`src/rtl/uart_rx.sv`:
```
// UART receiver: 2-flop synchronized input, mid-bit sampling, 8N1-style framing.
// Optional even-parity bit between data and stop enabled by `define UART_RX_PARITY_EN.
module uart_rx #(
  parameter int WIDTH         = 8,
  parameter int DIVISOR       = 100,
  parameter bit LITTLE_ENDIAN = 1
) (
  input  logic             clk,
  input  logic             i_reset,
  input  logic             i_rx,
  output logic [WIDTH-1:0] o_data,
  output logic             o_dv,
  output logic             o_busy,
  output logic             o_frame_err,
  output logic             o_parity_err
);

  localparam int CW = $clog2(DIVISOR);
  localparam int BW = $clog2(WIDTH + 1);
  localparam logic [CW-1:0] HALF_M1  = CW'(DIVISOR / 2 - 1);
  localparam logic [CW-1:0] FULL_M1  = CW'(DIVISOR - 1);
  localparam logic [BW-1:0] LAST_BIT = BW'(WIDTH - 1);

  typedef enum logic [2:0] {
    IDLE,
    START,
    DATA,
`ifdef UART_RX_PARITY_EN
    PARITY,
`endif
    STOP
  } state_t;

  state_t           state, state_next;
  logic             rx_meta, rx_s, rx_d;
  logic [CW-1:0]    cnt;
  logic [BW-1:0]    bit_cnt;
  logic [WIDTH-1:0] shreg;
  logic             par_err;
  logic             at_full;

  assign at_full = (cnt == FULL_M1);

  always_ff @(posedge clk) begin
    if (i_reset) begin
      rx_meta <= 1'b1;
      rx_s    <= 1'b1;
      rx_d    <= 1'b1;
    end else begin
      rx_meta <= i_rx;
      rx_s    <= rx_meta;
      rx_d    <= rx_s;
    end
  end

  always_ff @(posedge clk) begin
    if (i_reset) state <= IDLE;
    else         state <= state_next;
  end

  always_comb begin
    state_next = state;
    case (state)
      IDLE:  if (rx_d && !rx_s) state_next = START;
      START: if (cnt == HALF_M1) state_next = rx_s ? IDLE : DATA;
      DATA:
        if (at_full && bit_cnt == LAST_BIT) begin
`ifdef UART_RX_PARITY_EN
          state_next = PARITY;
`else
          state_next = STOP;
`endif
        end
`ifdef UART_RX_PARITY_EN
      PARITY: if (at_full) state_next = STOP;
`endif
      STOP:    if (at_full) state_next = IDLE;
      default: state_next = IDLE;
    endcase
  end

  always_comb begin
    o_busy = (state != IDLE);
  end

  // The sub-bit counter restarts on every state change and wraps each data bit.
  always_ff @(posedge clk) begin
    if (i_reset) begin
      cnt         <= '0;
      bit_cnt     <= '0;
      shreg       <= '0;
      o_data      <= '0;
      o_dv        <= 1'b0;
      o_frame_err <= 1'b0;
    end else begin
      o_dv        <= 1'b0;
      o_frame_err <= 1'b0;

      if (state == IDLE || state_next != state || (state == DATA && at_full))
        cnt <= '0;
      else
        cnt <= cnt + CW'(1);

      if (state != DATA)
        bit_cnt <= '0;
      else if (at_full) begin
        bit_cnt <= bit_cnt + BW'(1);
        if (LITTLE_ENDIAN) shreg <= {rx_s, shreg[WIDTH-1:1]};
        else               shreg <= {shreg[WIDTH-2:0], rx_s};
      end

      if (state == STOP && at_full) begin
        if (rx_s && !par_err) begin
          o_data <= shreg;
          o_dv   <= 1'b1;
        end
        if (!rx_s) o_frame_err <= 1'b1;
      end
    end
  end

`ifdef UART_RX_PARITY_EN
  // Mismatch is remembered until the stop sample so both errors can be reported together.
  always_ff @(posedge clk) begin
    if (i_reset) begin
      par_err      <= 1'b0;
      o_parity_err <= 1'b0;
    end else begin
      o_parity_err <= 1'b0;
      if (state == START)
        par_err <= 1'b0;
      else if (state == PARITY && at_full)
        par_err <= (rx_s != ^shreg);
      if (state == STOP && at_full && par_err)
        o_parity_err <= 1'b1;
    end
  end
`else
  assign par_err      = 1'b0;
  assign o_parity_err = 1'b0;
`endif

endmodule

```
`config.mk`:
```
export PLATFORM = ihp-sg13g2
export DESIGN_NAME = uart_rx
export DESIGN_NICKNAME = d
export VERILOG_FILES = /design/src/rtl/uart_rx.sv
export SDC_FILE = /design/constraint.sdc
export NUM_CORES = 1
export LEC_CHECK = 0
export BUFFER_PORTS_ARGS = -buffer_cell sg13g2_buf_4
export CAP_MARGIN = 20
export CORE_ASPECT_RATIO = 1.1
export CORE_MARGIN = 24
export CORE_UTILIZATION = 51
export CTS_CLUSTER_SIZE = 7
export DETAILED_ROUTE_END_ITERATION = 8
export GPL_TIMING_DRIVEN = 0
export PLACE_DENSITY = 0.72
export SLEW_MARGIN = 20
export SYNTH_ARGS = -nofsm -noshare
export SYNTH_HDL_FRONTEND = slang
export SYNTH_SLANG_ARGS = --single-unit
```
`constraint.sdc`:
```
create_clock -name clk -period 2.5 [get_ports clk]
set_clock_uncertainty 0.05 [all_clocks]
set_input_delay 0.5 -clock clk [delete_from_list [all_inputs] [get_ports clk]]
set_output_delay 0.5 -clock clk [all_outputs]
set_load 0.02 [all_outputs]
```
Word-level counts from Yosys, hierarchy flattened
Index checks and enable logic that the tools add are counted.

Bits in registers: 35. Latch bits: 0. Memory bits (writable): 0. Memory bits (read-only): 0. Input port bits: 3. Output and inout bits: 12. Word-level logic and storage cells: 44. Memories: 0.

Add/sub/neg operators: 2. Multiply operators: 0. Divide/modulo/power cells: 0. $lt $le $gt $ge: 0. Equality and inequality tests: 8. Shift operators: 0. Multiplexer cells: 8. Bitwise logic cells: 2. Reduce and logical (&&, ||, !) cells: 14.

Operator list (number): two-way mux 3 bit (4); case mux 3 bit (4 select lines) (1); adder 7 x 1 -> 7 bit, second input constant (1); equality test 7 x 6 -> 1 bit, second input constant (1); equality test 7 bit, second input constant (1); equality test 3 x 2 -> 1 bit, second input constant (2); OR reduction 2 bit (3); adder 4 x 1 -> 4 bit, second input constant (1); equality test 4 x 3 -> 1 bit, second input constant (1); logical AND 1 bit (4); AND reduction 2 bit (2); equality test 3 x 1 -> 1 bit, second input constant (1); logical NOT 3 bit (1); inequality test 3 x 2 -> 1 bit, second input constant (1); inequality test 3 bit (1); nonzero test 3 bit (1); logical OR 1 bit (2); two-way mux 1 bit (2); two-way mux 2 bit (1); NOT 1 bit (2); logical NOT 1 bit (1).

Logic depth before layout (Yosys ltp)
Gate-level depths: netlist of run 1.

Word-level depth: 8. Depth in mapped cells: 6. Mapped depth without buffers: 4.

Least setup slack after synthesis of run 1
OpenSTA, ideal clock, no wires.

Path type: in2reg. From: input port i_reset. To: register cnt[5]. Library setup time: 139 ps. Data arrival time: 952 ps. Path slack: 1359 ps. Stages: 4. Path through: buf_1 nor3_1 o21ai_1 a221oi_1.

Word-level cells in the longest chain between the ends: 1.

Ends and longest elaborated chain: start: declaration (RTL line 9) `input logic i_reset,`; OR reduction 2 bit (no line); end signal: assignment (RTL line 102) `cnt <= cnt + CW'(1);`; end: declaration (RTL line 36) `logic [CW-1:0] cnt;`.

Every way passes these cells. A chain may end at the register's enable or synchronous reset.

Worst setup path in the final report of run 1
From: register state[1]. To: output port o_busy.

Word-level cells in the longest chain between the ends: 1.

Ends and longest elaborated chain: start: declaration (RTL line 34) `state_t state, state_next;`; start signal: assignment (RTL line 58) `else state <= state_next;`; nonzero test 3 bit (RTL line 83) `o_busy = (state != IDLE);`; end: declaration (RTL line 13) `output logic o_busy,`.

Every way passes these cells.

==> results of run 1 <==
state kept, by name (all words and copies together), names as in the netlist:
| name | count |
|---|---|
| o_dv | 1 |
| bit_cnt | 4 |
| o_data | 8 |
| cnt | 7 |
| rx_s | 1 |
| o_frame_err | 1 |
| rx_d | 1 |
| rx_meta | 1 |
| shreg | 8 |
| state | 2 |
worst reg2reg max path: stages, from the launching register on:
cell      delay (ns)
dfrbpq_1        0.24
and2_1          0.17
and4_1          0.18
buf_1           0.12
buf_4           0.12
buf_1           0.18
nand3_1         0.14
a21oi_1         0.09
worst max-delay path by stage:
stage          cells after the start                 from                 endpoint
6_report                           5  state[1]$_SDFF_PP0_                   o_busy
5_1_grt                            5  state[1]$_SDFF_PP0_                   o_busy
4_1_cts                            5  state[1]$_SDFF_PP0_                   o_busy
3_5_place_dp                       7    cnt[0]$_SDFF_PP0_  bit_cnt[1]$_SDFFE_PP0P_
3_3_place_gp                       4              i_reset        cnt[5]$_SDFF_PP0_
2_1_floorplan                      4              i_reset        cnt[5]$_SDFF_PP0_
layout make-up:
type / instances / area, um2 / share of cell area [%]
Tie cell: 35 / 254 / 6.96
Timing Repair Buffer: 23 / 254 / 6.96
Multi-Input combinational cell: 120 / 1170 / 32.0
Buffer: 13 / 109 / 2.98
Sequential cell: 34 / 1670 / 45.6
Clock buffer: 9 / 131 / 3.58
Clock inverter: 6 / 32.7 / 0.895
Inverter: 7 / 38.1 / 1.04
report_power, final:
part           total [mW]  internal [mW]  switching [mW]
clock network       0.267          0.139           0.128
logic              0.0271        0.00918          0.0179
registers           0.739          0.735         0.00416
cell usage in the layout, fill, tap and decap left out, types with 6 or more instances in the layout:
cell	count
buf_4	22
dfrbpq_1	34
and2_1	6
nand3_1	17
inv_1	13
tiehi	34
buf_1	19
o21ai_1	24
a21oi_1	25
cells by family (layout without fill, tap and decap cells):
| logic type | Yosys count | after routing | share of synthesized area [%] |
|---|---|---|---|
| xor gates and xnor gates | 6 | 6 | 2.91 |
| buffers and inverters | 20 | 58 | 4.91 |
| muxes | 1 | 1 | 0.606 |
| and+or+nand+nor | 59 | 59 | 18.6 |
| DFF | 34 | 34 | 55.6 |
| AOI/OAI and AO/OA | 54 | 54 | 16.8 |
| other | 2 | 35 | 0.485 |
per-stage QoR:
stage / area, um2 / setup slack (ns)
floorplan: 3230 / 1.36
global placement: 3410 / 1.25
detailed placement: 3490 / 1.11
CTS: 3650 / 1.04
global route: 3650 / 0.921
finish: 3650 / 1.05
metal layers:
layer | wire length, um | vias to the layer above
Metal1 | - | 751
Metal2 | 2680 | 626
Metal3 | 2310 | 29
Metal4 | 142 | 0
Metal5 | 0 | -
==> flow_summary.json, run 1 <==
{
  "clockBufferDepth": 2,
  "holdPathStages": 1,
  "worstMarginPinSlew_ns": 0.282,
  "grt_max_degree": 9,
  "portBuffers": 12,
  "ys_warn_count": 1,
  "worstSetupEndpointType": "primary output",
  "dr.pass1.iters": 4,
  "power_mw": 1.03,
  "nets": 246,
  "synth_cell_types": 30,
  "path_class": "reg -> out",
  "outcome": "complete, no violations",
  "wl_per_cell_um": 20.8,
  "synth_top_cell_area_share_pct": 55.6,
  "post_cts_resize_count": 0,
  "yosysMostFrequentCell": "dfrbpq_1",
  "ant_nets": 0,
  "hold_viol_final": 0,
  "yosysTopAreaCell": "dfrbpq_1",
  "cpPeakStageDelay_ns": 0.18,
  "num_rows": 20,
  "first_global_vias": 1456,
  "synthCells": 176,
  "fin_hold_ws_ns": 0.239,
  "peakVddDrop_mv": 5.21,
  "cap_violations": 0,
  "grt-ovfl-total": 0,
  "n_antenna_cell": 0,
  "r2r_start": "cnt[1]$_SDFF_PP0_",
  "rrSetupSlack_ns": 1.09,
  "clk_latency_ns": 0.22,
  "setup_viol": 0,
  "area_growth_pct": 21.9,
  "tns_ns": 0,
  "drv_fanout": 0,
  "drcViolationCount": 0,
  "instances_no_fill": 247,
  "cts_setup_buffers": 0,
  "leakage_nw": 131,
  "cp-start-kind": "register",
  "yosys-top-cells-count": "dfrbpq_1 (34), a21oi_1 (25), o21ai_1 (24)",
  "antenna_found_initial": 0,
  "busiest_layer": "Metal2",
  "gp_congestion": 0.465,
  "die_area_um2": 15500,
  "syn-cell-area_um2": 2990,
  "hpwl_um": 3970,
  "synth_ff_type": "dfrbpq_1",
  "hold_class": "reg -> reg",
  "grtUsagemetal4_pct": 0,
  "fmax_mhz": 690,
  "hold_start": "rx_meta$_SDFF_PP1_",
  "post_synth.cell_area_avg_um2": 17.0,
  "htreeDepth": 3,
  "whs_endpoint": "rx_s$_SDFF_PP1_",
  "cts_tree": "built",
  "finalWirelength_um": 5130,
  "vias_per_cell": 5.69,
  "cpMaxStageDelayCell": "dfrbpq_1",
  "num_vias": 1406,
  "core_area_um2": 5520,
  "timing.rr.end": "shreg[2]$_SDFFE_PP0P_",
  "slew_headroom_pct": 88.7,
  "cts-root-buf": "buf_4",
  "power.density_nw_per_um2": 283,
  "clk_pin_slew_worst_paths_ns": 0.04,
  "crit_family": "buffers and inverters",
  "path_max_fanout": 8,
  "die_x_um": 121,
  "grt_pass1_wl_um": 8450,
  "final_min_period_over_clock_period_pct": 57.9,
  "crit_arrival_ns": 0.90,
  "ios": 15,
  "die_y_um": 128,
  "start_util_pct": 54.3,
  "synth_area_leaders": "dfrbpq_1 (56%), a21oi_1 (7.6%), o21ai_1 (7.3%)",
  "maxSlewViolCount": 0,
  "clock_sinks": 34,
  "cp.required_ns": 1.95,
  "grt_use_metal3_pct": 7.86,
  "crit_chain": "buf_2, buf_1, nor2_1, inv_1, buf_4",
  "drive_gt1_share_pct": 11.7,
  "seq_area_frac_synth_pct": 55.6,
  "post-route-util_pct": 66.2,
  "rsz0062_at_grt": "no",
  "fillCellCount": 295,
  "drt-initial-drc-count": 79,
  "crit_buf_inv": 4,
  "tap_cells": 0,
  "ys_ff_latch": 34,
  "track_usage_pct": 5.00,
  "period_minus_slack_ns": 1.45,
  "reg2reg_depth": 7,
  "cts_hold_buf": 0,
  "cts_made_buffers": 9,
  "grtUsagemetal2_pct": 12.7,
  "dp.cells": 232
}
(Power assumes the default switching activity.)
==> run 2, diff against run 1 <==
Settings changed: PLACE_DENSITY 0.72 to 0.75.
Clock period 2.5 ns to 1.2 ns, I/O delays scaled along.
==> flow_summary.json, run 2 (same netlist as run 1, synthesis figures left out) <==
{
  "outcome": "complete, no violations",
  "final_common_cell": "tiehi",
  "cts_tree": "built",
  "die_area_um2": 15500,
  "place_ws_ns": -0.194,
  "antenna_found_initial": 0,
  "wl_metal2_um": 3160,
  "cp-start-kind": "register",
  "ant_nets": 0,
  "setup_slack_ns": 0.0124,
  "clockBufferDepth": 2,
  "die_y_um": 128,
  "drt-initial-drc-count": 145,
  "ios": 15,
  "track_usage_pct": 5.10,
  "cpPeakStageDelay_ns": 0.21,
  "drive_gt1_share_pct": 18.4,
  "tap_cells": 0,
  "reg_top3": "o_data x8, shreg x8, cnt x7",
  "wl_metal4_um": 331,
  "cp.required_ns": 1.24,
  "fmax_mhz": 842,
  "hpwl_um": 4180,
  "cts_made_buffers": 9,
  "vias_per_cell": 5.81,
  "start_util_pct": 54.3,
  "clk_latency_ns": 0.22,
  "slew_headroom_pct": 91.1,
  "instances_no_fill": 261,
  "fin_hold_ws_ns": 0.154,
  "cp_num_cells": 7,
  "drv_fanout": 0,
  "peakVddDrop_mv": 2.73,
  "path_max_fanout": 8,
  "clk_pin_slew_worst_paths_ns": 0.04,
  "finalWirelength_um": 5900,
  "final_min_period_over_clock_period_pct": 99.0,
  "period_minus_slack_ns": 1.19,
  "worstMarginPinSlew_ns": 0.223,
  "crit_buf_inv": 3,
  "grt_pass1_wl_um": 8770,
  "worstSetupEndpoint": "o_data[7]$_SDFFE_PP0P_",
  "dp.cells": 232,
  "cts-root-buf": "buf_4",
  "final_cell_mix": "tiehi (34), dfrbpq_1 (29), a21oi_1 (25), buf_4 (25)",
  "hold_class": "in -> reg",
  "startpoint": "cnt[6]$_SDFF_PP0_",
  "setup_viol": 0,
  "core_area_um2": 5520,
  "grt_max_degree": 9,
  "crit_family": "buffers and inverters",
  "first_global_vias": 1460,
  "r2r_start": "cnt[6]$_SDFF_PP0_",
  "worstSetupEndpointType": "register",
  "crit_arrival_ns": 1.23,
  "holdPathStages": 2,
  "cpMostUsedCell": "buf_2",
  "portBuffers": 12,
  "path_class": "reg -> reg",
  "gp_congestion": 0.464,
  "nets": 260,
  "cpMaxStageDelayCell": "dfrbpq_2",
  "dr.pass1.iters": 4,
  "die_x_um": 121,
  "cts_hold_buf": 0,
  "drcViolationCount": 0,
  "timing.rr.end": "o_data[7]$_SDFFE_PP0P_",
  "cap_violations": 0,
  "fillCellCount": 254,
  "grt-ovfl-total": 0,
  "num_rows": 20,
  "htreeDepth": 3,
  "leakage_nw": 125,
  "area_growth_pct": 29.5,
  "crit_chain": "nor2b_2, nand4_1, buf_2, buf_2, buf_8, o21ai_1, a21oi_1",
  "rrSetupSlack_ns": 0.01,
  "power.density_nw_per_um2": 558,
  "maxSlewViolCount": 0,
  "n_antenna_cell": 0,
  "wl_per_cell_um": 22.6,
  "power_mw": 2.16,
  "clock_sinks": 34,
  "rsz0062_at_grt": "yes",
  "reg2reg_depth": 7,
  "num_vias": 1517,
  "hold_viol_final": 0,
  "dr_wl_metal3_um": 2410
}
[run 2: final cells by class]
cell class | count | area (um2) | area share, %
flip-flops and latches | 34 | 1670 | 43.2
multi-input cells | 120 | 1190 | 30.7
tie cells | 35 | 254 | 6.55
clock buffers | 9 | 131 | 3.37
inverters | 7 | 38.1 | 0.983
repair buffers | 38 | 437 | 11.3
plain buffers | 12 | 118 | 3.04
clock inverters | 6 | 32.7 | 0.843
[run 2: worst min-delay path by stage]
stage | slack, ns | from | endpoint
2_1_floorplan | 0.22 | rx_meta$_SDFF_PP1_ | rx_s$_SDFF_PP1_
3_3_place_gp | 0.22 | rx_meta$_SDFF_PP1_ | rx_s$_SDFF_PP1_
3_5_place_dp | 0.22 | rx_meta$_SDFF_PP1_ | rx_s$_SDFF_PP1_
4_1_cts | 0.15 | i_rx | rx_meta$_SDFF_PP1_
5_1_grt | 0.15 | i_rx | rx_meta$_SDFF_PP1_
6_report | 0.15 | i_rx | rx_meta$_SDFF_PP1_
[run 2: routing by layer]
metal	up-vias	part of all wire, %	track usage, %
Metal1	780	-	-
Metal2	664	53	13.0
Metal3	71	41	7.83
Metal4	2	5.6	0.154
Metal5	-	0.051	0
[run 2: repair_timing]
action / 4_1_cts / 5_1_grt
setup buffers: 7 / 8
pin swaps: 3 / 10
gates resized for setup: 15 / 14
setup endpoints to repair: 26 / 25
[run 2: metrics by stage]
step / util (%) / cell area, um2 / TNS, ns
3_5_place_dp: 63.2 / 3490 / -2.74
3_3_place_gp: 61.8 / 3410 / -0.0197
4_1_cts: 67.8 / 3740 / 0
5_1_grt: 70.3 / 3880 / -0.823
6_report: 70.3 / 3880 / 0
2_1_floorplan: - / 3230 / 0
[run 2: power breakdown]
part	total [mW]	internal (mW)	switching (mW)
clock	0.559	0.289	0.269
combinational	0.0642	0.0217	0.0425
sequential	1.54	1.53	0.00800
==> run 3, diff against run 2 <==
Settings changed: ABC_AREA from default to 1, PLACE_DENSITY 0.75 to 0.76, TNS_END_PERCENT from default to 20.
==> flow_summary.json, run 3 <==
{
  "outcome": "complete, no violations",
  "power_mw": 2.14,
  "synth_area_leaders": "dfrbpq_1 (59%), nor3_1 (8.0%), nor2_1 (7.9%)",
  "wl_per_cell_um": 17.8,
  "fmax_mhz": 855,
  "multi_input_area_um2": 1030,
  "num_rows": 20,
  "gp_congestion": 0.480,
  "post-route-util_pct": 66.5,
  "grt-ovfl-total": 0,
  "crit_buf_inv": 3,
  "cp.required_ns": 1.22,
  "synth_compound_area_share_pct": 5.75,
  "start_util_pct": 52.9,
  "peakVddDrop_mv": 5.56,
  "area_growth_pct": 25.8,
  "yosysTopAreaCell": "dfrbpq_1",
  "clk_latency_ns": 0.22,
  "rsz0062_at_grt": "yes",
  "dr.pass1.iters": 4,
  "clockBufferDepth": 2,
  "cts_hold_buf": 0,
  "fillCellCount": 278,
  "cts_tree": "built",
  "cts_made_buffers": 9,
  "maxSlewViolCount": 0,
  "dp.cells": 223,
  "cpPeakStageDelay_ns": 0.21,
  "cap_violations": 0,
  "portBuffers": 13,
  "setup_viol": 0,
  "cts-root-buf": "buf_4",
  "tap_cells": 0,
  "hpwl_um": 3330,
  "fin_area_um2": 3570,
  "grt_max_degree": 9,
  "post_synth.cell_area_avg_um2": 16.4,
  "synth_ff_type": "dfrbpq_1",
  "yosys.area_share.xor_xnor_pct": 3.58,
  "seq_area_frac_synth_pct": 58.7,
  "yosysMostFrequentCell": "dfrbpq_1",
  "synth_comb_area_leader": "simple AND/OR/NAND/NOR gates",
  "register_area_um2": 1670,
  "drcViolationCount": 0,
  "die_area_um2": 15000,
  "setup_slack_ns": 0.0300,
  "power.density_nw_per_um2": 599,
  "hold_viol_final": 0,
  "cp-start-kind": "register",
  "instances_no_fill": 245,
  "clock_sinks": 34,
  "path_max_fanout": 8,
  "reg_top3": "o_data x8, shreg x8, cnt x7",
  "ios": 15,
  "syn-cell-area_um2": 2840,
  "die_y_um": 126,
  "die_x_um": 119,
  "drv_fanout": 0,
  "finalWirelength_um": 4370,
  "final_common_cell": "tiehi",
  "worstMarginPinSlew_ns": 0.219,
  "ys_warn_count": 1,
  "clk_pin_slew_worst_paths_ns": 0.04,
  "dr_wl_metal3_um": 1670,
  "wl_metal2_um": 2610,
  "synthMuxAreaShare_pct": 0,
  "slew_headroom_pct": 91.3,
  "yosys-top-cells-count": "dfrbpq_1 (34), nor2_1 (31), nor3_1 (25)",
  "fin_hold_ws_ns": 0.133,
  "synthCells": 173,
  "crit_arrival_ns": 1.19,
  "leakage_nw": 127,
  "place_area_um2": 3300,
  "antenna_found_initial": 0,
  "ys_ff_latch": 34,
  "final_cell_mix": "tiehi (34), nor2_1 (30), dfrbpq_1 (29), inv_1 (26), buf_4 (23)",
  "wl_metal4_um": 76,
  "nets": 244,
  "grt_pass1_wl_um": 7440,
  "crit_family": "simple AND/OR/NAND/NOR gates",
  "n_antenna_cell": 0,
  "track_usage_pct": 4.55,
  "ant_nets": 0,
  "period_minus_slack_ns": 1.17,
  "drt-initial-drc-count": 74,
  "num_vias": 1235,
  "core_area_um2": 5370,
  "cpMaxStageDelayCell": "dfrbpq_2",
  "tns_ns": 0,
  "vias_per_cell": 5.04,
  "hold_class": "in -> reg",
  "synth_top_cell_area_share_pct": 58.7,
  "worstSetupEndpointType": "register",
  "path_class": "reg -> reg",
  "htreeDepth": 3,
  "first_global_vias": 1259,
  "place_ws_ns": -0.205,
  "synth_cell_types": 21,
  "final_min_period_over_clock_period_pct": 97.5,
  "synth-simple-area-share_pct": 25.6,
  "drive_gt1_share_pct": 18.4,
  "crit_chain": "nand3b_1, buf_1, nor3_2, nand2_2, buf_4, inv_4, nor2_1, nor3_1"
}
[run 3: cell types whose count changed in the layout (fill, tap and decap cells not counted), sizes merged, moves of 6 or more]
cell   delta
o21ai    -15
buf      -22
nor3     +23
nor2     +25
nand3    -14
a21oi    -16
inv      +15
and2      -6
nand2    +13
[run 3: cell type report]
class | instances | area share, %
plain buffers | 4 | 1.27
clock buffers | 9 | 3.66
clock inverters | 6 | 0.915
inverters | 22 | 3.56
multi-input cells | 111 | 28.7
flip-flops and latches | 34 | 46.9
tie cells | 35 | 7.11
repair buffers | 24 | 7.88
[run 3: timing repair]
action / in CTS / in global routing
endpoints found under the setup margin: 23 / 24
pin swaps: 2 / 5
setup buffers: 3 / 4
resized for setup: 8 / 10
[run 3: power by group]
group	internal (mW)	switching [mW]
registers	1.53	0.00247
clock network	0.289	0.270
logic	0.0132	0.0358
total	1.83	0.308
[run 3: cells by family (layout without fill, tap and decap cells)]
kind of cell,Yosys count,count (layout)
xor gates and xnor gates,7,7
DFF,34,34
buffers and inverters,26,65
and+or+nand+nor,86,86
AOI/OAI and AO/OA,18,18
other,2,35
[run 3: layer usage]
| metal | track usage, % | vias up | share of wire, % |
|---|---|---|---|
| Metal5 | 0 | - | 0.27 |
| Metal4 | 0.0943 | 2 | 1.7 |
| Metal3 | 6.60 | 20 | 38 |
| Metal2 | 12.2 | 519 | 60 |
| Metal1 | - | 694 | - |
[run 3: worst paths after layout]
path | end | from | cells past startpoint | slack, ns
max | o_data[4]$_SDFFE_PP0P_ | cnt[4]$_SDFF_PP0_ | 8 | 0.03
min | rx_meta$_SDFF_PP1_ | i_rx | 2 | 0.13
max reg2reg | o_data[4]$_SDFFE_PP0P_ | cnt[4]$_SDFF_PP0_ | 8 | 0.03
min reg2reg | rx_s$_SDFF_PP1_ | rx_meta$_SDFF_PP1_ | 1 | 0.23
